$ cat src/rtl/dual_stream_generator.sv
// Emits two STREAM_LENGTH-bit unary streams (A and B) for the histogram compressor.
// Each stream is in thermometer or bit-reversed order, with a programmable number of ones.
module dual_stream_generator #(
    parameter int STREAM_LENGTH = 128,
    parameter int COUNTER_WIDTH = $clog2(STREAM_LENGTH + 1)
) (
    input  logic                     clk,
    input  logic                     rst,
    input  logic                     start,
    input  logic [COUNTER_WIDTH-1:0] value_a,
    input  logic [COUNTER_WIDTH-1:0] value_b,
    input  logic                     mode_a,
    input  logic                     mode_b,
    input  logic                     pause,
    output logic                     stream_a,
    output logic                     stream_b,
    output logic                     valid_out,
    output logic                     busy,
    output logic                     done
);

    localparam int IDX_W = $clog2(STREAM_LENGTH);
    localparam logic [IDX_W-1:0]         LAST_IDX = IDX_W'(STREAM_LENGTH - 1);
    localparam logic [COUNTER_WIDTH-1:0] MAX_VAL  = COUNTER_WIDTH'(STREAM_LENGTH);

    typedef enum logic [1:0] {IDLE, RUN, DONE} state_t;

    state_t                   state, state_next;
    logic [IDX_W-1:0]         idx;
    logic [IDX_W-1:0]         idx_inc;
    logic [COUNTER_WIDTH-1:0] val_a_q, val_b_q;
    logic                     mode_a_q, mode_b_q;
    logic [COUNTER_WIDTH-1:0] sat_a, sat_b;
    logic                     accept, emit, finish;

    function automatic logic gen_bit(input logic [IDX_W-1:0] i,
                                     input logic [COUNTER_WIDTH-1:0] v,
                                     input logic m);
        logic [IDX_W-1:0] r;
        r = '0;
        for (int unsigned k = 0; k < IDX_W; k++)
            r[k] = i[IDX_W-1-k];
        return COUNTER_WIDTH'(m ? r : i) < v;
    endfunction

    always_comb begin
        sat_a   = (value_a > MAX_VAL) ? MAX_VAL : value_a;
        sat_b   = (value_b > MAX_VAL) ? MAX_VAL : value_b;
        idx_inc = idx + 1'b1;
    end

    always_ff @(posedge clk or posedge rst) begin
        if (rst) state <= IDLE;
        else     state <= state_next;
    end

    // idx names the bit currently presented on the outputs, so reaching
    // LAST_IDX in RUN means the final bit has already been shown once.
    always_comb begin
        state_next = state;
        accept     = 1'b0;
        emit       = 1'b0;
        finish     = 1'b0;
        case (state)
            IDLE: if (start) begin
                accept     = 1'b1;
                state_next = RUN;
            end
            RUN: begin
                if (idx == LAST_IDX) begin
                    finish     = 1'b1;
                    state_next = DONE;
                end else if (!pause) begin
                    emit = 1'b1;
                end
            end
            DONE:    state_next = IDLE;
            default: state_next = IDLE;
        endcase
    end

    always_ff @(posedge clk or posedge rst) begin
        if (rst) begin
            idx       <= '0;
            val_a_q   <= '0;
            val_b_q   <= '0;
            mode_a_q  <= 1'b0;
            mode_b_q  <= 1'b0;
            stream_a  <= 1'b0;
            stream_b  <= 1'b0;
            valid_out <= 1'b0;
            busy      <= 1'b0;
            done      <= 1'b0;
        end else begin
            valid_out <= 1'b0;
            done      <= 1'b0;
            if (accept) begin
                val_a_q   <= sat_a;
                val_b_q   <= sat_b;
                mode_a_q  <= mode_a;
                mode_b_q  <= mode_b;
                idx       <= '0;
                stream_a  <= gen_bit('0, sat_a, mode_a);
                stream_b  <= gen_bit('0, sat_b, mode_b);
                valid_out <= 1'b1;
                busy      <= 1'b1;
            end else if (emit) begin
                idx       <= idx_inc;
                stream_a  <= gen_bit(idx_inc, val_a_q, mode_a_q);
                stream_b  <= gen_bit(idx_inc, val_b_q, mode_b_q);
                valid_out <= 1'b1;
            end else if (finish) begin
                idx      <= '0;
                stream_a <= 1'b0;
                stream_b <= 1'b0;
                busy     <= 1'b0;
                done     <= 1'b1;
            end
        end
    end

endmodule

$ cat config.mk
export PLATFORM = asap7
export DESIGN_NAME = dual_stream_generator
export DESIGN_NICKNAME = d
export VERILOG_FILES = /design/src/rtl/dual_stream_generator.sv
export SDC_FILE = /design/constraint.sdc
export NUM_CORES = 1
export LEC_CHECK = 0
export BUFFER_PORTS_ARGS = -buffer_cell BUFx3_ASAP7_75t_R
export CORE_UTILIZATION = 45
export CORNER = TC
export CTS_BUF_LIST = BUFx8_ASAP7_75t_R
export DETAILED_ROUTE_END_ITERATION = 6
export GPL_ROUTABILITY_DRIVEN = 0
export GPL_TIMING_DRIVEN = 0
export PLACE_DENSITY = 0.71
export SYNTH_ARGS = -nofsm -noshare
export SYNTH_HDL_FRONTEND = slang
export SYNTH_SLANG_ARGS = --single-unit
$ cat constraint.sdc
# times in ps, capacitances in fF
create_clock -name clk -period 295 [get_ports clk]
set_input_delay 29.5 -clock clk [delete_from_list [all_inputs] [get_ports clk]]
set_output_delay 29.5 -clock clk [all_outputs]
set_load 3 [all_outputs]
== Word-level counts from Yosys, hierarchy flattened ==
Index checks and enable logic that the tools add are counted.

* Flip-flop bits (word level): 32
* Output and inout bits: 5
* Word-level logic and storage cells: 57

* Add/subtract/negate cells: 1
* $lt $le $gt $ge: 6
* Equality and inequality tests: 5
* Muxes and demuxes: 29
* Reductions and logical operators: 5

{| class="wikitable"
|+ Operator list
! operator !! count
|-
| $mux 7 || 5
|-
| $mux 1 || 19
|-
| $gt 8x8->1 const B || 2
|-
| $lt 1x8->1 const A || 2
|-
| $lt 7x8->1 || 2
|-
| $mux 8 || 2
|-
| $add 7x1->7 const B || 1
|-
| $eq 7x7->1 const B || 1
|-
| $ne 2x2->1 const B || 3
|-
| $mux 2 || 2
|-
| $pmux 2 s2 || 1
|-
| $reduce_and 2->1 || 2
|-
| $reduce_bool 3->1 || 1
|-
| $eq 2x1->1 const B || 1
|-
| $logic_not 2->1 || 1
|-
| $reduce_bool 2->1 || 1
|}

== Depth between registers and ports, before layout ==
Gate-level depths: netlist (run 1).

* Word-level depth: 6
* Depth in mapped cells: 9
* Gate-level depth less buffers: 6

== Least setup slack after synthesis (run 1) ==
Ideal clock, no wire load.

* Path type: reg2reg
* Start point: register idx[2]
* End point: register idx[0]
* Library setup time: 18.8 ps
* Data arrival time: 307.5 ps
* Required time: 276.2 ps
* Path slack: -31.3 ps
* Stages on the path, launching flop included: 8
* Buffers on the path: 1
* Period minus slack after synthesis: 326.3 ps
* Cells stage by stage: DFFASRHQNx1 OR5x1 BUFx6f OR3x2 AND4x2 OR3x2 NOR2x1 AO21x2

* Word-level cells in the longest chain between the ends: 5

{| class="wikitable"
|+ RTL lines
! item !! line !! text
|-
| start, declared || 29 || <nowiki>logic [IDX_W-1:0] idx;</nowiki>
|-
| start signal, assigned || 108 || <nowiki>idx <= idx_inc;</nowiki>
|-
| $eq 7x7->1 (*) || 70 || <nowiki>if (idx == LAST_IDX) begin</nowiki>
|-
| $mux 1 || 70 ||
|-
| $mux 1 || 64 || <nowiki>case (state)</nowiki>
|-
| $mux 7 || 107 || <nowiki>end else if (emit) begin</nowiki>
|-
| $mux 7 || 97 || <nowiki>if (accept) begin</nowiki>
|}

Mark *: on every way between the ends. The rest lies on a longest branch, timed or not.
A chain may end at the register's enable or synchronous reset.

== Worst setup path after layout (run 1) ==
* Start point: register idx[1]
* End point: register stream_a

* Word-level cells in the longest chain between the ends: 5

{| class="wikitable"
|+ RTL lines
! item !! line !! text
|-
| $add 7x1->7 / $eq 7x7->1 (equally long branches) || 49, 70 ||
|-
| $mux 7 / $mux 1 (equally long branches) || 43, 70 ||
|-
| $lt 7x8->1 / $mux 1 (equally long branches) || 43, 64 ||
|-
| $mux 1 || 107 ||
|-
| $mux 1 || 97 ||
|-
| end signal, assigned || 103 || <nowiki>stream_a <= gen_bit('0, sat_a, mode_a);</nowiki>
|-
| end signal, assigned || 109 || <nowiki>stream_a <= gen_bit(idx_inc, val_a_q, mode_a_q);</nowiki>
|-
| end, declared || 15 || <nowiki>output logic stream_a,</nowiki>
|}

Several ways; a longest one is shown, not always the timed one.

==> out/qor.yml, run 1 <==
status:
  outcome: "finished with violations"
  violations: "negative setup slack"
layout:
  layout.nets: 344
  regArea_um2: 12.1
  fin_cells: 385
  design_area_um2: 42.3
  syn_to_final_growth_pct: 24.1
  multiInputGateArea_um2: 19.4
  n_antenna_cell: 0
  n_fill_cell: 383
  drive_gt1_frac: 0.365
clocking:
  cts_buffer_depth: 2
  insertion_delay_ps: 47
  cts_hold_buffers: 0
  clock_sinks: 32
  cts_root_buf: "BUFx8"
  htreeDepth: 2
  cts_tree: "done"
  cts-buffers-inserted: 5
  path_clk_slew_ps: 15
min_path:
  hold_class: "in -> reg"
sta:
  relSlewSlack: 0.150
  tightest_slew_ps: 272
  finalCriticalPeriod_ps: 319
  hold_viol_final: 0
  drv_slew: 0
  finalSetupTns_ps: -106
  setup_violations: 8
  fmax_mhz: 3140
  setup_slack_ps: -23.9
  fin_crit_sh: 1.08
  final.setup_skew_ps: 2.24
  grt_setup_unrepaired: "true"
power:
  p_switching_mw: 0.308
  irDropWorstVdd_mv: 3.78
  pwr-share-clk: 0.147
  power_frac_comb: 0.625
  switching_share: 0.391
  total_power_mw: 0.786
  intPower_mw: 0.479
  p_leak_nw: 33.1
  powerDensity_nw_per_um2: 18600
  p_seq_frac: 0.228
placement:
  dp_slack_ps: -55.0
  hpwl_um: 527
  port_buffers: 26
  placement.cell_area_um2: 39.5
  dp.cells: 361
synthesis:
  synth_compound_area_frac: 0.273
  ys_ff_latch: 32
  synth.distinct_cells: 40
  ys_warn_count: 1
  synth-simple-area-share: 0.248
  syn_area_um2: 34.1
  synthAdderAreaFrac: 0.00385
  synth_cells: 242
  synthXorXnorAreaFrac: 0.0428
  ys_seq_area_frac: 0.356
  syn_area_per_cell_um2: 0.141
  synth_comb_area_leader: "compound AO/OA/AOI/OAI gates"
worst_setup_path:
  path_class: "reg -> reg"
  worstPathArrival_ps: 360
  end_kind: "register"
  cpPeakStageDelay_ps: 60
  critPathBufInv: 2
  cp_slowest_cell: "DFFASRHQNx1"
  critPathTopFamily: "simple AND/OR/NAND/NOR gates"
  worstPathRequired_ps: 336
  worst_setup_path_start_kind: "register"
  crit_fanout: 7
  path_cells: "BUFx6f > OR5x1 > BUFx6f > XOR2x2 > OA211x2 > OR5x1 > AO211x2 > AO31x2"
die:
  ios: 27
  die_y_um: 10.7
  die_x_um: 10.7
  die_area_um2: 114
  core_area_um2: 72.3
  rows: 31
  start_util: 0.471
route:
  drc: 0
  drt_wl_total_um: 709
  initialDrtViolationCount: 57
  drt-vias-per-instance: 6.78
  antenna_left: 0
  wire_per_inst_um: 1.84
  via_count: 2609
  firstDrtPassIters: 4
run:
  cap_viol_max_count: 0
global_routing:
  grt_pass1_vias: 2450
  grt_max_degree: 33
  grt_pass1_wl_um: 1160
  grt_usage: 0.0800
  grt-ovfl-total: 0
[synth_stat cells (all sizes together)]
| master | count | share of area |
|---|---|---|
| AND2 | 8 | 0.021 |
| AND3 | 22 | 0.057 |
| AND4 | 3 | 0.0094 |
| AO21 | 19 | 0.049 |
| AO211 | 4 | 0.027 |
| AO22 | 2 | 0.0077 |
| AO221 | 2 | 0.0086 |
| AO31 | 3 | 0.021 |
| AO32 | 1 | 0.0034 |
| AOI21 | 6 | 0.021 |
| AOI211 | 2 | 0.010 |
| BUF | 15 | 0.037 |
| DFFASRHQN | 32 | 0.36 |
| INV | 29 | 0.037 |
| MAJ | 1 | 0.0039 |
| NAND2 | 12 | 0.031 |
| NAND3 | 2 | 0.0094 |
| NOR2 | 6 | 0.017 |
| NOR3 | 4 | 0.023 |
| OA21 | 8 | 0.024 |
| OA211 | 5 | 0.017 |
| OA221 | 1 | 0.0068 |
| OA31 | 5 | 0.032 |
| OAI21 | 7 | 0.024 |
| OAI22 | 5 | 0.021 |
| OR2 | 4 | 0.010 |
| OR3 | 9 | 0.024 |
| OR4 | 9 | 0.027 |
| OR5 | 6 | 0.021 |
| TIEHI | 1 | 0.0013 |
| XNOR2 | 6 | 0.029 |
| XOR2 | 3 | 0.014 |
[routing by layer]
metal / GRT usage / part of all wire / routed length, µm / vias up
M1: - / - / - / 989
M2: 0.186 / 0.39 / 275 / 1449
M3: 0.161 / 0.50 / 351 / 146
M4: 0.0166 / 0.083 / 59 / 25
M5: 0.0240 / 0.034 / 24 / 0
M6: 0 / 0 / 0 / 0
M7: 0 / 0 / 0 / -
[placed cells by master (no fill, tap or decap), types with 2 or more instances in the layout]
cell type,instances
AND2x2,8
AND3x1,22
AND4x1,2
AO211x2,4
AO21x1,18
AO221x1,2
AO31x2,3
AOI211x1,2
AOI21x1,6
BUFx2,10
BUFx3,42
BUFx6f,5
BUFx8,6
DFFASRHQNx1,32
INVx1,31
NAND2x1,12
NAND3x1,2
NOR2x1,5
NOR3x1,3
OA211x2,5
OA21x2,8
OA31x2,5
OAI21x1,7
OAI22x1,5
OR2x2,4
OR3x1,6
OR3x2,3
OR4x1,9
OR5x1,6
TIEHIx1,32
XNOR2x2,5
XOR2x2,3
[what timing repair did]
item	4_1_cts	5_1_grt
pin swaps	11	7
setup endpoints to repair	9	9
hold endpoints to repair	0	0
gates resized for setup	4	1
setup buffers	18	0
[logic make-up after synthesis]
logic type / Yosys count
and+or+nand+nor: 85
AOI/OAI and AO/OA: 70
buffers and inverters: 44
DFF: 32
xor gates and xnor gates: 9
adders and majority gates: 1
other: 1
[flip-flops by register name, summed over array words and instances, names as in the netlist]
register	cells
busy	1
done	1
idx	7
mode_a_q	1
mode_b_q	1
state	2
stream_a	1
stream_b	1
val_a_q	8
val_b_q	8
valid_out	1
[final timing paths]
check | endpoint | depth (start not counted) | start | slack [ps]
max reg2reg | stream_a | 8 | idx[1] | -24
max in group asynchronous | idx[3] | 2 | rst | 200
min | val_a_q[4] | 3 | value_a[4] | 14
min in group asynchronous | val_a_q[2] | 2 | rst | 50
max | stream_a | 8 | idx[1] | -24
min reg2reg | busy | 1 | busy | 57
[layout make-up]
cell class | count | share of cell area
Tap cell | 62 | 0.0428
Sequential cell | 32 | 0.287
Timing Repair Buffer | 44 | 0.0939
Inverter | 29 | 0.0300
Tie cell | 32 | 0.0331
Clock inverter | 2 | 0.00207
Clock buffer | 6 | 0.0248
Multi-Input combinational cell | 165 | 0.459
Buffer | 13 | 0.0276
[power by group through the flow]
stage | registers (mW) | logic (mW) | clock network [mW]
final | 0.179 | 0.491 | 0.116
after global routing | 0.182 | 0.511 | 0.121
after CTS | 0.179 | 0.489 | 0.117
after detailed placement | 0.190 | 0.451 | 0
after global placement | 0.189 | 0.450 | 0
after floorplan | 0.184 | 0.404 | 0
[metrics by stage]
step	hold WS, ps	utilization
after CTS	14.5	0.586
after global placement	57.1	0.546
after global routing	14.2	0.584
after detailed placement	57.7	0.546
after floorplan	48.5	-
final	14.4	0.584
[tightest hold or removal path, stage by stage]
cell	delay, ps
BUFx3	14
AND3x1	14
AO21x1	17
Note: power is estimated with default switching activity, not from simulation.
==> run 2, diff against run 1 <==
--- a/config.mk
+++ b/config.mk
@@ -16,3 +16,4 @@
 export SYNTH_ARGS = -nofsm -noshare
 export SYNTH_HDL_FRONTEND = slang
 export SYNTH_SLANG_ARGS = --single-unit
+export TNS_END_PERCENT = 20
==> run 2 against run 1 <==
The flow still finishes with violations (negative setup slack). Core utilization up 0.44 points. Final area up 0.76%. Non-clock buffer count up 4. Largest power group unchanged.
==> out/qor.yml, run 2 (synthesis gave the netlist of run 1 again) <==
worst_setup_path:
  worst_setup_path_start_kind: "register"  # unchanged
  path_cells: "BUFx3 > OR4x1 > BUFx6f > AND2x2 > OA31x2 > OR5x1 > AO211x2 > AO31x2"  # was BUFx6f > OR5x1 > BUFx6f > XOR2x2 > OA211x2 > OR5x1 > AO211x2 > AO31x2
  critPathTopFamily: "simple AND/OR/NAND/NOR gates"  # unchanged
  crit_fanout: 10  # was 7
  worstPathRequired_ps: 337  # was 336 ps
  worstPathArrival_ps: 365  # was 360 ps
  r2r-start: "idx[3]"  # was idx[1]
  end_kind: "register"  # unchanged
  cp_slowest_cell: "DFFASRHQNx1"  # unchanged
  cpPeakStageDelay_ps: 66  # was 60 ps
  critPathBufInv: 2  # unchanged
  path_class: "reg -> reg"  # unchanged
  critical_path.startpoint: "idx[3]"  # was idx[1]
power:
  intPower_mw: 0.480  # was 0.479 mW
  switching_share: 0.393  # was 0.391
  pwr-share-clk: 0.147  # about the same
  irDropWorstVdd_mv: 4.11  # was 3.78 mV
  p_leak_nw: 33.6  # was 33.1 nW
  powerDensity_nw_per_um2: 18600  # about the same
  p_switching_mw: 0.312  # was 0.308 mW
  power_frac_comb: 0.623  # was 0.625
  p_seq_frac: 0.230  # was 0.228
sta:
  tightest_slew_ps: 270  # was 272 ps
  final.setup_skew_ps: 2.05  # was 2.24 ps
  drv_slew: 0  # unchanged
  relSlewSlack: 0.155  # was 0.150
  fmax_mhz: 3090  # was 3140 MHz
  timing.hold.ws_ps: 14.7  # was 14.4 ps
  finalCriticalPeriod_ps: 323  # was 319 ps
  grt_setup_unrepaired: "true"  # unchanged
  fin_crit_sh: 1.10  # was 1.08
  setup_slack_ps: -28.5  # was -23.9 ps
  hold_viol_final: 0  # unchanged
  setup_violations: 9  # was 8
route:
  antenna_left: 0  # unchanged
  firstDrtPassIters: 2  # was 4
  drt-vias-per-instance: 6.73  # was 6.78
  wl_m2_um: 262  # was 275 µm
  wl_m3_um: 362  # was 351 µm
  initialDrtViolationCount: 37  # was 57
  wire_per_inst_um: 1.82  # was 1.84 µm
  drt_wl_total_um: 708  # was 709 µm
  wl_m4_um: 58  # was 59 µm
  via_count: 2617  # was 2,609
  drc: 0  # unchanged
  top_layer: "M5"  # unchanged
die:
  core_area_um2: 72.3  # unchanged
  die_area_um2: 114  # unchanged
  ios: 27  # unchanged
  start_util: 0.471  # unchanged
  die_y_um: 10.7  # unchanged
  rows: 31  # unchanged
  die_x_um: 10.7  # unchanged
clocking:
  htreeDepth: 2  # unchanged
  cts-buffers-inserted: 5  # unchanged
  cts_hold_buffers: 0  # unchanged
  path_clk_slew_ps: 14  # was 15 ps
  clock_sinks: 32  # unchanged
  cts_buffer_depth: 2  # unchanged
  cts_tree: "done"  # unchanged
  insertion_delay_ps: 47  # about the same
  cts_root_buf: "BUFx8"  # unchanged
layout:
  final_common_cell: "BUFx3"  # unchanged
  n_fill_cell: 373  # was 383
  layout.nets: 348  # was 344
  drive_gt1_frac: 0.379  # was 0.365
  n_antenna_cell: 0  # unchanged
  fin_cells: 389  # was 385
  syn_to_final_growth_pct: 25.0  # was 24.1%
  final_cell_mix: "BUFx3 (47), DFFASRHQNx1 (32), TIEHIx1 (32)"  # was BUFx3 (42), DFFASRHQNx1 (32), TIEHIx1 (32)
  largestRegisters: "val_a_q: 8 flops, val_b_q: 8 flops, idx: 7 flops"  # unchanged
global_routing:
  grt-ovfl-total: 0  # unchanged
  grt_usage: 0.0798  # was 0.0800
  grt_pass1_wl_um: 1160  # about the same
  grt_max_degree: 33  # unchanged
  grt_pass1_vias: 2490  # was 2,450
min_path:
  hp-start: "value_b[3]"  # was value_a[4]
  hold_class: "in -> reg"  # unchanged
status:
  violations: "negative setup slack"  # unchanged
  outcome: "finished with violations"  # unchanged
placement:
  port_buffers: 26  # unchanged
  dp.cells: 361  # unchanged
  hpwl_um: 528  # was 527 µm
run:
  cap_viol_max_count: 0  # unchanged
-- run 2: cell count changes in the layout (fill, tap and decap cells not counted) --
cell	delta
AO22x1	-1
AO22x2	+1
BUFx3	+5
BUFx6f	-1
INVx1	-2
INVx2	+2
OR3x1	+1
OR3x2	-1
-- run 2: repair_timing --
item                                    4_1_cts  5_1_grt
endpoints found under the setup margin        9        9
resized for setup                             5        2
setup buffers                                17        4
pin swaps                                    10       11
endpoints found under the hold margin         0        0
-- run 2: metrics by stage --
stage	power, mW	worst slack, ps	instance area, µm²	utilization	setup TNS, ps
2_1_floorplan	0.589	-28.4	35.4	-	-190
3_3_place_gp	0.640	-53.0	39.5	0.546	-381
3_5_place_dp	0.643	-54.2	39.5	0.546	-394
4_1_cts	0.788	-28.8	42.3	0.585	-162
5_1_grt	0.817	-35.2	42.6	0.589	-182
6_report	0.792	-28.5	42.6	0.589	-119
-- run 2: worst paths after layout --
| check | to | slack (ps) | cells after the start |
|---|---|---|---|
| setup / recovery | stream_a | -28 | 8 |
| hold / removal | val_b_q[3] | 15 | 3 |
| setup reg to reg | stream_a | -28 | 8 |
| hold reg to reg | busy | 57 | 1 |
| max in group asynchronous | val_b_q[6] | 202 | 2 |
| min in group asynchronous | val_a_q[6] | 49 | 2 |
-- run 2: layout make-up --
| type | instances | area (µm²) | share of cell area |
|---|---|---|---|
| plain buffers | 14 | 1.25 | 0.0295 |
| clock buffers | 6 | 1.05 | 0.0247 |
| clock inverters | 2 | 0.117 | 0.00274 |
| inverters | 29 | 1.27 | 0.0298 |
| multi-input cells | 165 | 19.4 | 0.455 |
| flip-flops and latches | 32 | 12.1 | 0.285 |
| well taps | 62 | 1.81 | 0.0425 |
| tie cells | 32 | 1.40 | 0.0329 |
| repair buffers | 47 | 4.17 | 0.0979 |
-- run 2: power by group through the flow --
stage | Sequential, mW | Clock, mW | Combinational, mW
final | 0.182 | 0.117 | 0.493
after global routing | 0.185 | 0.121 | 0.511
after CTS | 0.181 | 0.118 | 0.489
after detailed placement | 0.190 | 0 | 0.453
after global placement | 0.189 | 0 | 0.450
after floorplan | 0.184 | 0 | 0.404
-- run 2: layer usage --
metal  GRT usage  vias up
M6             0        0
M3         0.169      161
M1             -      997
M7             0        -
M2         0.177     1434
M4        0.0188       25
M5        0.0214        0
-- run 2: worst reg2reg max path, stage by stage (launching register included) --
cell and delay (ps):
DFFASRHQNx1 66, BUFx3 26, OR4x1 49, BUFx6f 33
AND2x2 25, OA31x2 24, OR5x1 49, AO211x2 27
AO31x2 20
==> run 3, diff against run 2 <==
--- a/config.mk
+++ b/config.mk
@@ -5,14 +5,15 @@
 export SDC_FILE = /design/constraint.sdc
 export NUM_CORES = 1
 export LEC_CHECK = 0
-export BUFFER_PORTS_ARGS = -buffer_cell BUFx3_ASAP7_75t_R
-export CORE_UTILIZATION = 45
+export CORE_UTILIZATION = 59
 export CORNER = TC
 export CTS_BUF_LIST = BUFx8_ASAP7_75t_R
 export DETAILED_ROUTE_END_ITERATION = 6
+export DONT_BUFFER_PORTS = 1
 export GPL_ROUTABILITY_DRIVEN = 0
 export GPL_TIMING_DRIVEN = 0
-export PLACE_DENSITY = 0.71
+export PLACE_DENSITY = 0.83
+export SKIP_CTS_REPAIR_TIMING = 1
 export SYNTH_ARGS = -nofsm -noshare
 export SYNTH_HDL_FRONTEND = slang
 export SYNTH_SLANG_ARGS = --single-unit
==> run 3 against run 2 <==
Clock skew increased by 0.85 ps. Maximum frequency decreased by 1.5%. Non-clock buffer count decreased by 18. Largest power group unchanged. Die area decreased by 20%. The flow finishes with violations (negative hold slack, negative setup slack). Sequential share of layout area increased by 1.4 points. Clock power decreased by 5%. Core utilization increased by 15 points.
==> out/qor.yml, run 3 (synthesis gave the netlist of run 1 again) <==
worst_setup_path:
  r2r-start: "idx[0]"  # was idx[3]
  r2r_slack_ps: -33  # was -28 ps
  r2r_end: "stream_a"  # unchanged
  worst_setup_path_start_kind: "register"  # unchanged
  path_cells: "OR4x2 > BUFx4f > AND2x2 > OA31x2 > OR5x1 > AO211x2 > AO31x2"  # was BUFx3 > OR4x1 > BUFx6f > AND2x2 > OA31x2 > OR5x1 > AO211x2 > AO31x2
  critPathTopFamily: "simple AND/OR/NAND/NOR gates"  # unchanged
  r2r_cells: 7  # was 8
  cpPeakStageDelay_ps: 80  # was 66 ps
  path_class: "reg -> reg"  # unchanged
  worstPathRequired_ps: 337  # about the same
  worstPathArrival_ps: 370  # was 365 ps
  critPathBufInv: 1  # was 2
  end_kind: "register"  # unchanged
  cp_slowest_cell: "DFFASRHQNx1"  # unchanged
  crit_fanout: 10  # unchanged
layout:
  layout.nets: 330  # was 348
  syn_to_final_growth_pct: 19.0  # was 25.0%
  largestRegisters: "val_a_q: 8 flops, val_b_q: 8 flops, idx: 7 flops"  # unchanged
  design_area_um2: 40.5  # was 42.6 µm²
  n_antenna_cell: 0  # unchanged
  final_cell_mix: "DFFASRHQNx1 (32), TIEHIx1 (32), INVx1 (29)"  # was BUFx3 (47), DFFASRHQNx1 (32), TIEHIx1 (32)
  drive_gt1_frac: 0.343  # was 0.379
route:
  via_count: 2631  # was 2,617
  drc: 0  # unchanged
  wire_per_inst_um: 1.96  # was 1.82 µm
  initialDrtViolationCount: 40  # was 37
  drt-vias-per-instance: 7.25  # was 6.73
  drt_wl_total_um: 710  # was 708 µm
  firstDrtPassIters: 2  # unchanged
  antenna_left: 0  # unchanged
global_routing:
  grt_usage: 0.0897  # was 0.0798
  grt_pass1_vias: 2203  # was 2,490
  grt-ovfl-total: 0  # unchanged
  grt_pass1_wl_um: 1030  # was 1160 µm
  grt_max_degree: 33  # unchanged
min_path:
  hp-start: "value_a[2]"  # was value_b[3]
  hold_class: "in -> reg"  # unchanged
  whs_endpoint: "val_a_q[2]"  # was val_b_q[3]
  hold_depth: 2  # was 3
placement:
  port_buffers: 0  # was 26
  dp_slack_ps: -52.0  # was -54.2 ps
  placement.cell_area_um2: 37.0  # was 39.5 µm²
  hpwl_um: 485  # was 528 µm
run:
  cap_viol_max_count: 0  # unchanged
power:
  irDropWorstVdd_mv: 4.96  # was 4.11 mV
  powerDensity_nw_per_um2: 19000  # was 18,600 nW/µm²
  p_leak_nw: 30.6  # was 33.6 nW
clocking:
  insertion_delay_ps: 48  # was 47 ps
  clock_sinks: 32  # unchanged
  htreeDepth: 2  # unchanged
  path_clk_slew_ps: 15  # was 14 ps
  cts-buffers-inserted: 5  # unchanged
  cts_tree: "done"  # unchanged
  cts_root_buf: "BUFx8"  # unchanged
  cts_buffer_depth: 2  # unchanged
die:
  start_util: 0.618  # was 0.471
  ios: 27  # unchanged
  core_area_um2: 55.1  # was 72.3 µm²
  die_y_um: 9.60  # was 10.7 µm
  rows: 27  # was 31
  die_area_um2: 92.1  # was 114 µm²
  die_x_um: 9.60  # was 10.7 µm
sta:
  final.setup_skew_ps: 2.90  # was 2.05 ps
  finalCriticalPeriod_ps: 328  # was 323 ps
  setup_violations: 9  # unchanged
  relSlewSlack: 0.159  # was 0.155
  tightest_slew_ps: 269  # was 270 ps
  fin_crit_sh: 1.11  # was 1.10
  drv_slew: 0  # unchanged
  finalSetupTns_ps: -207  # was -119 ps
  grt_setup_unrepaired: "true"  # unchanged
  timing.hold.ws_ps: -0.987  # was 14.7 ps
  fmax_mhz: 3040  # was 3090 MHz
  hold_viol_final: 2  # was 0
  setup_slack_ps: -33.4  # was -28.5 ps
status:
  outcome: "finished with violations"  # unchanged
  violations: "negative hold slack, negative setup slack"  # was negative setup slack
[run 3: power breakdown]
group	internal [mW]	total, mW	switching, mW	leakage (nW)
Combinational	0.248	0.476	0.229	24.2
Sequential	0.150	0.183	0.0333	4.94
Clock	0.0614	0.111	0.0495	1.42
[run 3: how the worst max path moves through the flow]
stage            from  endpoint  slack [ps]  depth (start not counted)
2_1_floorplan  idx[1]    idx[0]         -28                          8
3_3_place_gp   idx[2]  stream_b         -50                          8
3_5_place_dp   idx[2]  stream_b         -52                          8
4_1_cts        idx[2]  stream_b         -53                          8
5_1_grt        idx[1]  stream_a         -36                          8
6_report       idx[0]  stream_a         -33                          7
[run 3: layout make-up]
class / instances / area (µm²)
buffer: 15 / 1.36
inverter: 29 / 1.27
fill: 256 / 14.6
tie: 32 / 1.40
clock buffer: 5 / 0.875
sequential: 32 / 12.1
multi-input combinational: 165 / 19.4
timing repair buffer: 28 / 2.33
clock inverter: 3 / 0.219
tap: 54 / 1.57
[run 3: routing by layer]
| metal | track usage | wire, µm | vias to the layer above |
|---|---|---|---|
| M1 | - | - | 961 |
| M2 | 0.209 | 240 | 1409 |
| M3 | 0.180 | 358 | 229 |
| M4 | 0.0251 | 84 | 32 |
| M5 | 0.0238 | 26 | 0 |
| M6 | 0 | 0 | 0 |
| M7 | 0 | 0 | - |
[run 3: stage by stage]
step | cells | utilization | power, mW
after floorplan | 273 | - | 0.589
after global placement | 327 | 0.671 | 0.624
after detailed placement | 327 | 0.671 | 0.627
after CTS | 335 | 0.691 | 0.738
after global routing | 363 | 0.735 | 0.793
final | 363 | 0.735 | 0.770
